===== src/rtl/nn_pkg.sv =====
// nn_pkg
// Shared definitions for the sequential linear layer:
//   state_e     - controller state encoding
//   clog2_min1  - address/index width helper (never narrower than 1 bit)
//   requant     - round, shift, optional ReLU and saturate one accumulator value
package nn_pkg;

  typedef enum logic [1:0] {
    IDLE = 2'd0,
    MAC  = 2'd1,
    WB   = 2'd2
  } state_e;

  // Working width of the requantiser; wide enough for any accumulator this
  // block can be configured with.
  localparam int QW = 64;

  function automatic int clog2_min1(input int n);
    return (n <= 1) ? 1 : $clog2(n);
  endfunction

  // Round-half-up, arithmetic shift by frac, optional clamp of negatives,
  // then saturate to the signed dw-bit range. Result is returned at full
  // width; the caller keeps the low dw bits.
  function automatic logic signed [QW-1:0] requant(
    input logic signed [QW-1:0] acc,
    input int                   frac,
    input bit                   relu,
    input int                   dw
  );
    logic signed [QW-1:0] v;
    logic signed [QW-1:0] hi;
    logic signed [QW-1:0] lo;
    v = acc;
    if (frac > 0) v = v + (64'sd1 <<< (frac - 1));
    v  = v >>> frac;
    if (relu && (v < 0)) v = '0;
    hi = (64'sd1 <<< (dw - 1)) - 64'sd1;
    lo = -(64'sd1 <<< (dw - 1));
    if (v > hi)      v = hi;
    else if (v < lo) v = lo;
    return v;
  endfunction

endpackage


===== src/rtl/nn_linear_seq_mem.sv =====
// nn_linear_seq_mem
// Coefficient store for the linear layer: OUT_N*IN_N weights of DW bits and
// OUT_N biases of 2*DW bits, cleared on reset.
// Ports:
//   clk, rst_n        - clock, async active-low reset
//   wr_en             - write strobe (already qualified by the caller)
//   wr_bias           - 1 targets the bias store, 0 the weight store
//   wr_addr           - weight index o*IN_N+i or bias index o
//   wr_data           - weight in low DW bits, or full-width bias
//   rd_o, rd_i        - combinational read coordinates
//   w_rd              - weight[rd_o][rd_i]
//   b_rd              - bias[rd_o], write-through when written this cycle
module nn_linear_seq_mem
  import nn_pkg::*;
#(
  parameter int IN_N  = 4,
  parameter int OUT_N = 4,
  parameter int DW    = 8
) (
  input  logic                                   clk,
  input  logic                                   rst_n,
  input  logic                                   wr_en,
  input  logic                                   wr_bias,
  input  logic [clog2_min1(OUT_N*IN_N)-1:0]      wr_addr,
  input  logic [2*DW-1:0]                        wr_data,
  input  logic [clog2_min1(OUT_N)-1:0]           rd_o,
  input  logic [clog2_min1(IN_N)-1:0]            rd_i,
  output logic signed [DW-1:0]                   w_rd,
  output logic signed [2*DW-1:0]                 b_rd
);

  localparam int ADW = clog2_min1(OUT_N*IN_N);
  localparam int OW  = clog2_min1(OUT_N);

  logic [DW-1:0]   w_q [OUT_N*IN_N];
  logic [DW-1:0]   w_d [OUT_N*IN_N];
  logic [2*DW-1:0] b_q [OUT_N];
  logic [2*DW-1:0] b_d [OUT_N];

  logic           w_ok;
  logic           b_ok;
  logic           r_ok;
  logic [ADW-1:0] widx;

  assign w_ok = wr_en & ~wr_bias & ({1'b0, wr_addr} < (ADW+1)'(OUT_N*IN_N));
  assign b_ok = wr_en &  wr_bias & ({1'b0, wr_addr} < (ADW+1)'(OUT_N));
  assign r_ok = {1'b0, rd_o} < (OW+1)'(OUT_N);
  assign widx = ADW'(rd_o * IN_N + rd_i);

  always_comb begin
    w_d = w_q;
    b_d = b_q;
    if (w_ok) w_d[wr_addr] = wr_data[DW-1:0];
    if (b_ok) b_d[wr_addr[OW-1:0]] = wr_data;
  end

  // Bias is forwarded from the write port so a bias written on the same edge
  // that accepts start is already the value loaded into the accumulator.
  always_comb begin
    w_rd = '0;
    b_rd = '0;
    if (r_ok) begin
      w_rd = w_q[widx];
      b_rd = b_q[rd_o];
    end
    if (b_ok && r_ok && (wr_addr == ADW'(rd_o))) b_rd = wr_data;
  end

  always_ff @(posedge clk or negedge rst_n) begin
    if (!rst_n) begin
      for (int k = 0; k < OUT_N*IN_N; k++) w_q[k] <= '0;
      for (int k = 0; k < OUT_N; k++)      b_q[k] <= '0;
    end else begin
      w_q <= w_d;
      b_q <= b_d;
    end
  end

endmodule


===== src/rtl/nn_linear_seq.sv =====
// nn_linear_seq
// Sequential fully-connected layer: one multiply-accumulate per cycle, one
// requantise/write-back cycle per output neuron.
// Ports:
//   clk, rst_n                          - clock, async active-low reset
//   start                               - request one evaluation (ignored while busy)
//   busy, done                          - in progress / one-cycle completion pulse
//   in_vec                              - IN_N signed features, captured on start
//   out_vec                             - OUT_N registered signed results
//   wr_en, wr_bias, wr_addr, wr_data    - coefficient write port (idle only)
//
// state | meaning
// IDLE  | waiting for start; coefficient writes accepted
// MAC   | accumulating in[i]*w[o][i], one product per cycle
// WB    | requantise accumulator into out_vec slot o, then next neuron or finish
module nn_linear_seq
  import nn_pkg::*;
#(
  parameter int IN_N  = 4,
  parameter int OUT_N = 4,
  parameter int DW    = 8,
  parameter int FRAC  = 0,
  parameter int RELU  = 0
) (
  input  logic                                clk,
  input  logic                                rst_n,
  input  logic                                start,
  output logic                                busy,
  output logic                                done,
  input  logic [IN_N*DW-1:0]                  in_vec,
  output logic [OUT_N*DW-1:0]                 out_vec,
  input  logic                                wr_en,
  input  logic                                wr_bias,
  input  logic [clog2_min1(OUT_N*IN_N)-1:0]   wr_addr,
  input  logic [2*DW-1:0]                     wr_data
);

  localparam int AW = 2*DW + $clog2(IN_N) + 1;
  localparam int IW = clog2_min1(IN_N);
  localparam int OW = clog2_min1(OUT_N);

  state_e                state_q, state_d;
  logic                  busy_q, busy_d;
  logic                  done_q, done_d;
  logic                  fin_q, fin_d;
  logic [IW-1:0]         i_q, i_d;
  logic [OW-1:0]         o_q, o_d;
  logic signed [AW-1:0]  acc_q, acc_d;
  logic [IN_N*DW-1:0]    in_q, in_d;
  logic [DW-1:0]         out_q [OUT_N];
  logic [DW-1:0]         out_d [OUT_N];

  logic                  wr_ok;
  logic [OW-1:0]         rd_o;
  logic signed [DW-1:0]  w_rd;
  logic signed [2*DW-1:0] b_rd;
  logic signed [DW-1:0]  x_cur;
  logic signed [2*DW-1:0] prod;
  logic [DW-1:0]         rq;

  assign wr_ok = wr_en & ~busy_q;
  // In WB the bias for the following neuron is needed for the MAC entry load.
  assign rd_o  = (state_q == WB) ? o_q + OW'(1) : o_q;

  nn_linear_seq_mem #(
    .IN_N  (IN_N),
    .OUT_N (OUT_N),
    .DW    (DW)
  ) u_mem (
    .clk     (clk),
    .rst_n   (rst_n),
    .wr_en   (wr_ok),
    .wr_bias (wr_bias),
    .wr_addr (wr_addr),
    .wr_data (wr_data),
    .rd_o    (rd_o),
    .rd_i    (i_q),
    .w_rd    (w_rd),
    .b_rd    (b_rd)
  );

  always_comb begin
    x_cur = '0;
    for (int k = 0; k < IN_N; k++) begin
      if (i_q == IW'(k)) x_cur = in_q[k*DW +: DW];
    end
    prod = (2*DW)'(x_cur) * (2*DW)'(w_rd);
    rq   = DW'(requant(QW'(acc_q), FRAC, RELU != 0, DW));
  end

  always_comb begin
    state_d = state_q;
    i_d     = i_q;
    o_d     = o_q;
    acc_d   = acc_q;
    in_d    = in_q;
    out_d   = out_q;
    fin_d   = 1'b0;
    done_d  = fin_q;
    case (state_q)
      IDLE: begin
        if (start) begin
          state_d = MAC;
          in_d    = in_vec;
          i_d     = '0;
          o_d     = '0;
          acc_d   = AW'(b_rd);
        end
      end
      MAC: begin
        acc_d = acc_q + AW'(prod);
        if (i_q == IW'(IN_N - 1)) begin
          state_d = WB;
          i_d     = '0;
        end else begin
          i_d = i_q + IW'(1);
        end
      end
      WB: begin
        for (int k = 0; k < OUT_N; k++) begin
          if (o_q == OW'(k)) out_d[k] = rq;
        end
        if (o_q == OW'(OUT_N - 1)) begin
          state_d = IDLE;
          o_d     = '0;
          fin_d   = 1'b1;
        end else begin
          state_d = MAC;
          o_d     = o_q + OW'(1);
          acc_d   = AW'(b_rd);
        end
      end
      default: state_d = IDLE;
    endcase
    busy_d = (state_d != IDLE);
  end

  always_ff @(posedge clk or negedge rst_n) begin
    if (!rst_n) begin
      state_q <= IDLE;
      busy_q  <= 1'b0;
      done_q  <= 1'b0;
      fin_q   <= 1'b0;
      i_q     <= '0;
      o_q     <= '0;
      acc_q   <= '0;
      in_q    <= '0;
      for (int k = 0; k < OUT_N; k++) out_q[k] <= '0;
    end else begin
      state_q <= state_d;
      busy_q  <= busy_d;
      done_q  <= done_d;
      fin_q   <= fin_d;
      i_q     <= i_d;
      o_q     <= o_d;
      acc_q   <= acc_d;
      in_q    <= in_d;
      out_q   <= out_d;
    end
  end

  assign busy = busy_q;
  assign done = done_q;

  for (genvar g = 0; g < OUT_N; g++) begin : g_out
    assign out_vec[g*DW +: DW] = out_q[g];
  end

endmodule


===== config.mk =====
export PLATFORM = ihp-sg13g2
export DESIGN_NAME = nn_linear_seq
export DESIGN_NICKNAME = d
export VERILOG_FILES = /design/src/rtl/nn_pkg.sv /design/src/rtl/nn_linear_seq_mem.sv /design/src/rtl/nn_linear_seq.sv
export SDC_FILE = /design/constraint.sdc
export NUM_CORES = 1
export LEC_CHECK = 0
export CORE_UTILIZATION = 25
export DETAILED_ROUTE_END_ITERATION = 6
export DONT_BUFFER_PORTS = 1
export SETUP_SLACK_MARGIN = 0.3
export SYNTH_ARGS = -nofsm -noshare
export SYNTH_HDL_FRONTEND = slang
export SYNTH_SLANG_ARGS = --single-unit

===== constraint.sdc =====
create_clock -name clk -period 3.6 [get_ports clk]
set_clock_uncertainty 0.05 [all_clocks]
set_input_delay 0.36 -clock clk [delete_from_list [all_inputs] [get_ports clk]]
set_output_delay 0.36 -clock clk [all_outputs]
set_load 0.005 [all_outputs]

==> results of run 1 <==
## state kept, by name, indices dropped and copies added (netlist names)
register and cells:
acc_q 19, busy 1, done 1, done_d 1, i_q 2, in_q 32, o_q 2, out_vec 32
state_q 2, u_mem.b_q 64, u_mem.w_q 128
## stage by stage
stage               instances  worst slack (ns)
floorplan                1778             0.143
global placement         1915           -0.0774
detailed placement       1915            -0.196
CTS                      2084           -0.0969
global route             2117            -0.630
finish                   2117            -0.423
## metal layers
layer,global-route usage,up-vias,part of all wire
Metal3,0.0839,509,0.40
Metal4,0.00242,9,0.048
Metal5,0,-,0.00078
Metal1,-,7121,-
Metal2,0.146,6774,0.55
## critical path, delay by kind of cell, from the launching register on
family                    cells  cell delay [ns]
AOI/OAI and AO/OA            11             1.34
buffers and inverters        10             0.82
DFF                           1             0.19
muxes                         2             0.44
xor gates and xnor gates      3             0.39
and+or+nand+nor               5             0.66
## synth_stat cells (26+ instances only)
cell      instances  area (sq um)
dfrbpq_1        284         13900
mux2_1          251          4550
buf_1           151          1100
nor2_1          134           973
xnor2_1         129          1870
o21ai_1         119          1080
a21oi_1         108           980
nand2_1         106           769
mux4_1           67          2550
inv_1            42           229
and2_1           38           345
nand3_1          37           336
a21o_1           33           419
nor2b_1          31           281
xor2_1           31           450
a22oi_1          29           315
buf_2            26           236
## worst max path at each step
stage,endpoint,from,depth (start not counted)
finish,acc_q[18]$_DFFE_PN0P_,i_q[0]$_DFFE_PN0P_,31
global route,acc_q[18]$_DFFE_PN0P_,state_q[0]$_DFF_PN0_,31
CTS,acc_q[18]$_DFFE_PN0P_,state_q[0]$_DFF_PN0_,25
detailed placement,acc_q[18]$_DFFE_PN0P_,state_q[1]$_DFF_PN0_,23
global placement,acc_q[18]$_DFFE_PN0P_,i_q[0]$_DFFE_PN0P_,24
floorplan,acc_q[18]$_DFFE_PN0P_,state_q[1]$_DFF_PN0_,28
## layout make-up
cell class	instances	area [sq um]	area share
multi-input cells	1235	16500	0.442
flip-flops and latches	284	13900	0.372
clock buffers	50	2250	0.0601
inverters	45	250	0.00670
clock inverters	1	5.44	0.000146
repair buffers	502	4460	0.119
## cells by family (layout without fill, tap and decap cells)
family	after synthesis	in the layout	share of synthesized area
AOI/OAI and AO/OA	314	314	0.0968
and+or+nand+nor	443	443	0.115
xor gates and xnor gates	160	160	0.0713
buffers and inverters	259	598	0.0718
muxes	318	318	0.218
DFF	284	284	0.427
## timing repair
item,4_1_cts,5_1_grt
pin swaps,71,42
resized for setup,59,52
endpoints found under the setup margin,10,29
setup buffers,118,33
==> results.json, run 1 <==
{
  "status": "finished with violations",
  "violations": "setup timing",
  "grt_overflow": 0,
  "start_kind": "flop",
  "required_ns": 3.70,
  "die_h_um": 396,
  "min_to": "done$_DFF_PN0_",
  "h-tree-depth": 3,
  "post-route-period-util": 1.12,
  "endpoint_kind": "flop",
  "fillers": 8421,
  "rsz0062_at_grt": "yes",
  "port_buffers": 0,
  "holdPathStages": 0,
  "design_area_sq_um": 37400,
  "most-common-layout-cells": "buf_1, dfrbpq_1, mux2_1",
  "syn_nets": 1835,
  "path_max_fanout": 7,
  "cts-hold-fix-buffers": 0,
  "cts_tree": "done",
  "final_hold_viol_count": 0,
  "r2r_end": "acc_q[18]$_DFFE_PN0P_",
  "placed_area_sq_um": 33500,
  "avgSynthCellArea_sq_um": 18.3,
  "antennaDiodeCount": 0,
  "wl_metal3_um": 28500,
  "ioPinCount": 91,
  "ys_ff_latch": 284,
  "drv_fanout": 0,
  "crit_type": "flop to flop",
  "tightestPinTransition_ns": 0.544,
  "initialDrtViolationCount": 878,
  "layout-drive-gt1-share": 0.104,
  "cts.path.max_buffers": 3,
  "fin_util": 0.289,
  "cp_slowest_stage_delay_ns": 0.29,
  "rows": 95,
  "dr.pass1.iters": 5,
  "worst_path_most_repeated_cell": "buf_1",
  "path_clk_slew_ns": 0.03,
  "maxSlewHeadroom": 0.783,
  "vias_per_cell": 6.81,
  "final_common_cell": "buf_1",
  "wl_per_cell_um": 33.3,
  "syn_area_sq_um": 32600,
  "die_area_sq_um": 157000,
  "first_global_vias": 14300,
  "dp_hpwl_um": 51900,
  "grt_pass1_wl_um": 105000,
  "whs_ns": 0.141,
  "ant_nets": 0,
  "worstHoldPathType": "flop to flop",
  "max_freq_mhz": 249,
  "gp_congestion": 0.469,
  "area_delta_synth_final_pct": 14.7,
  "yosys_warnings": 1,
  "hp-start": "done_d$_DFF_PN0_",
  "dr_wl_metal4_um": 3410,
  "netlist_instances": 1778,
  "post-route-drc-count": 0,
  "reg2reg_setup_slack_ns": -0.42,
  "cp.arrival_ns": 4.12,
  "fin_nets": 2170,
  "design.core.area_sq_um": 129000,
  "worstSkewPairLatency_ns": 0.28,
  "cts-root-buf": "buf_16",
  "rr_startpoint": "i_q[0]$_DFFE_PN0P_",
  "setup_slack_ns": -0.423,
  "grt_usage": 0.0564,
  "start_util": 0.252,
  "grt_max_degree": 285,
  "via_count": 14400,
  "reg2reg_depth": 31,
  "period_needed_ns": 4.02,
  "nWellTaps": 0,
  "cap_violations": 0,
  "tns_ns": -8.97,
  "setup_viol": 28,
  "cts.sinks": 284,
  "die_x_um": 396,
  "yosysUniqueCellTypes": 38,
  "antenna_found_initial": 0,
  "cp_slowest_cell": "mux4_1",
  "synth_flop_cell": "dfrbpq_1",
  "finalMaxSlewViolations": 0,
  "numCtsBuffers": 45,
  "routed_wl_um": 70400,
  "drt-metal2-wl_um": 38400,
  "yosysSeqAreaShare": 0.427
}
Power of run 1 is not shown: default switching activity piles up to over one toggle a cycle in this logic, so the estimate is an artifact.
==> run 2: changes to the inputs <==
--- a/config.mk
+++ b/config.mk
@@ -5,9 +5,11 @@
 export SDC_FILE = /design/constraint.sdc
 export NUM_CORES = 1
 export LEC_CHECK = 0
+export CORE_ASPECT_RATIO = 1.2
 export CORE_UTILIZATION = 25
 export DETAILED_ROUTE_END_ITERATION = 6
 export DONT_BUFFER_PORTS = 1
+export PLACE_DENSITY = 0.4
 export SETUP_SLACK_MARGIN = 0.3
 export SYNTH_ARGS = -nofsm -noshare
 export SYNTH_HDL_FRONTEND = slang
==> results.json, run 2 (synthesis gave the netlist of run 1 again) <==
{
  "status": "finished with violations",
  "violations": "setup timing",
  "setup_slack_ns": -0.193,
  "antenna_found_initial": 0,
  "start_util": 0.252,
  "ioPinCount": 91,
  "layout-drive-gt1-share": 0.103,
  "fin_nets": 2189,
  "rows": 104,
  "layout_top_registers": "u_mem.w_q: 128 flops, u_mem.b_q: 64 flops",
  "cp_slowest_stage_delay_ns": 0.18,
  "period_needed_ns": 3.79,
  "cp_slowest_cell": "dfrbpq_2",
  "nWellTaps": 0,
  "largest_reg_flops": 128,
  "design.core.area_sq_um": 129000,
  "grt_max_degree": 285,
  "gp_congestion": 0.463,
  "ant_nets": 0,
  "required_ns": 3.71,
  "start_kind": "flop",
  "wl_metal3_um": 29800,
  "design_area_sq_um": 37700,
  "drt-metal2-wl_um": 42200,
  "path_clk_slew_ns": 0.02,
  "worst_path_most_repeated_cell": "buf_1",
  "top_register": "u_mem.w_q",
  "routed.top_layer": "Metal5",
  "cts_tree": "done",
  "endpoint_kind": "flop",
  "crit_type": "flop to flop",
  "first_global_vias": 14300,
  "fillers": 8525,
  "h-tree-depth": 3,
  "rsz0062_at_grt": "yes",
  "cap_violations": 0,
  "drv_fanout": 0,
  "maxSlewHeadroom": 0.745,
  "grt_overflow": 0,
  "grt_pass1_wl_um": 108000,
  "finalMaxSlewViolations": 0,
  "setup_viol": 22,
  "final_common_cell": "buf_1",
  "cts-root-buf": "buf_16",
  "place_ws_ns": -0.257,
  "die_h_um": 431,
  "area_delta_synth_final_pct": 15.6,
  "routed_wl_um": 72900,
  "placed_area_sq_um": 34000,
  "dr.pass1.iters": 5,
  "cts.path.max_buffers": 3,
  "wl_per_cell_um": 34.2,
  "port_buffers": 0,
  "cts.sinks": 284,
  "cp.arrival_ns": 3.90,
  "tightestPinTransition_ns": 0.639,
  "dr_wl_metal4_um": 932,
  "dp_hpwl_um": 54700,
  "post-route-period-util": 1.05,
  "worstHoldPathType": "flop to flop",
  "post-route-drc-count": 0,
  "worstSkewPairLatency_ns": 0.28,
  "final_hold_viol_count": 0,
  "die_area_sq_um": 157000,
  "die_x_um": 365,
  "max_freq_mhz": 264,
  "grt_usage": 0.0597,
  "initialDrtViolationCount": 573,
  "path_max_fanout": 5,
  "numCtsBuffers": 45,
  "most-common-layout-cells": "buf_1, dfrbpq_1, mux2_1",
  "vias_per_cell": 6.43,
  "via_count": 13700,
  "antennaDiodeCount": 0
}
run 2: timing repair:
action	CTS	global route
gates resized for setup	50	44
setup buffers	79	44
hold buffers	0	0
pin swaps	43	66
endpoints found under the setup margin	11	28
run 2: critical path: cells and delay by family (launching register included):
family                 cells  cell delay [ns]
DFF                        1             0.18
buffers and inverters     44             2.99
muxes                      1             0.14
and+or+nand+nor            2             0.30
run 2: final timing paths:
check | from | end | slack, ns | depth (start not counted)
min | done_d$_DFF_PN0_ | done$_DFF_PN0_ | 0.14 | 0
min reg2reg | done_d$_DFF_PN0_ | done$_DFF_PN0_ | 0.14 | 0
max reg2reg | state_q[0]$_DFF_PN0_ | out_vec[15]$_DFFE_PN0P_ | -0.19 | 47
min in group asynchronous | rst_n | u_mem.b_q[3]$_DFFE_PN0P_ | 0.21 | 0
max | state_q[0]$_DFF_PN0_ | out_vec[15]$_DFFE_PN0P_ | -0.19 | 47
max in group asynchronous | rst_n | o_q[0]$_DFFE_PN0P_ | 2.94 | 0
run 2: per-stage QoR:
step	std cells	hold slack, ns	util	setup TNS [ns]
after floorplan	1778	0.134	-	0
after global placement	1962	0.137	0.263	-1.00
after detailed placement	1962	0.139	0.263	-1.20
after CTS	2091	0.0782	0.287	-0.394
after global routing	2135	0.0675	0.291	-7.74
final	2135	0.143	0.291	-2.51
run 2: cell type report:
class / count / area [sq um] / area share
clock buffer: 49 / 2220 / 0.0590
clock inverter: 1 / 10.9 / 0.000289
sequential: 284 / 13900 / 0.369
timing repair buffer: 521 / 4760 / 0.126
multi-input combinational: 1235 / 16500 / 0.438
inverter: 45 / 252 / 0.00669
run 2: per-layer routing:
metal | vias to the layer above | GRT usage
Metal1 | 7153 | -
Metal2 | 6408 | 0.155
Metal3 | 163 | 0.0892
Metal4 | 2 | 0.000161
Metal5 | - | 0
Power of run 2 is left out for the same reason.
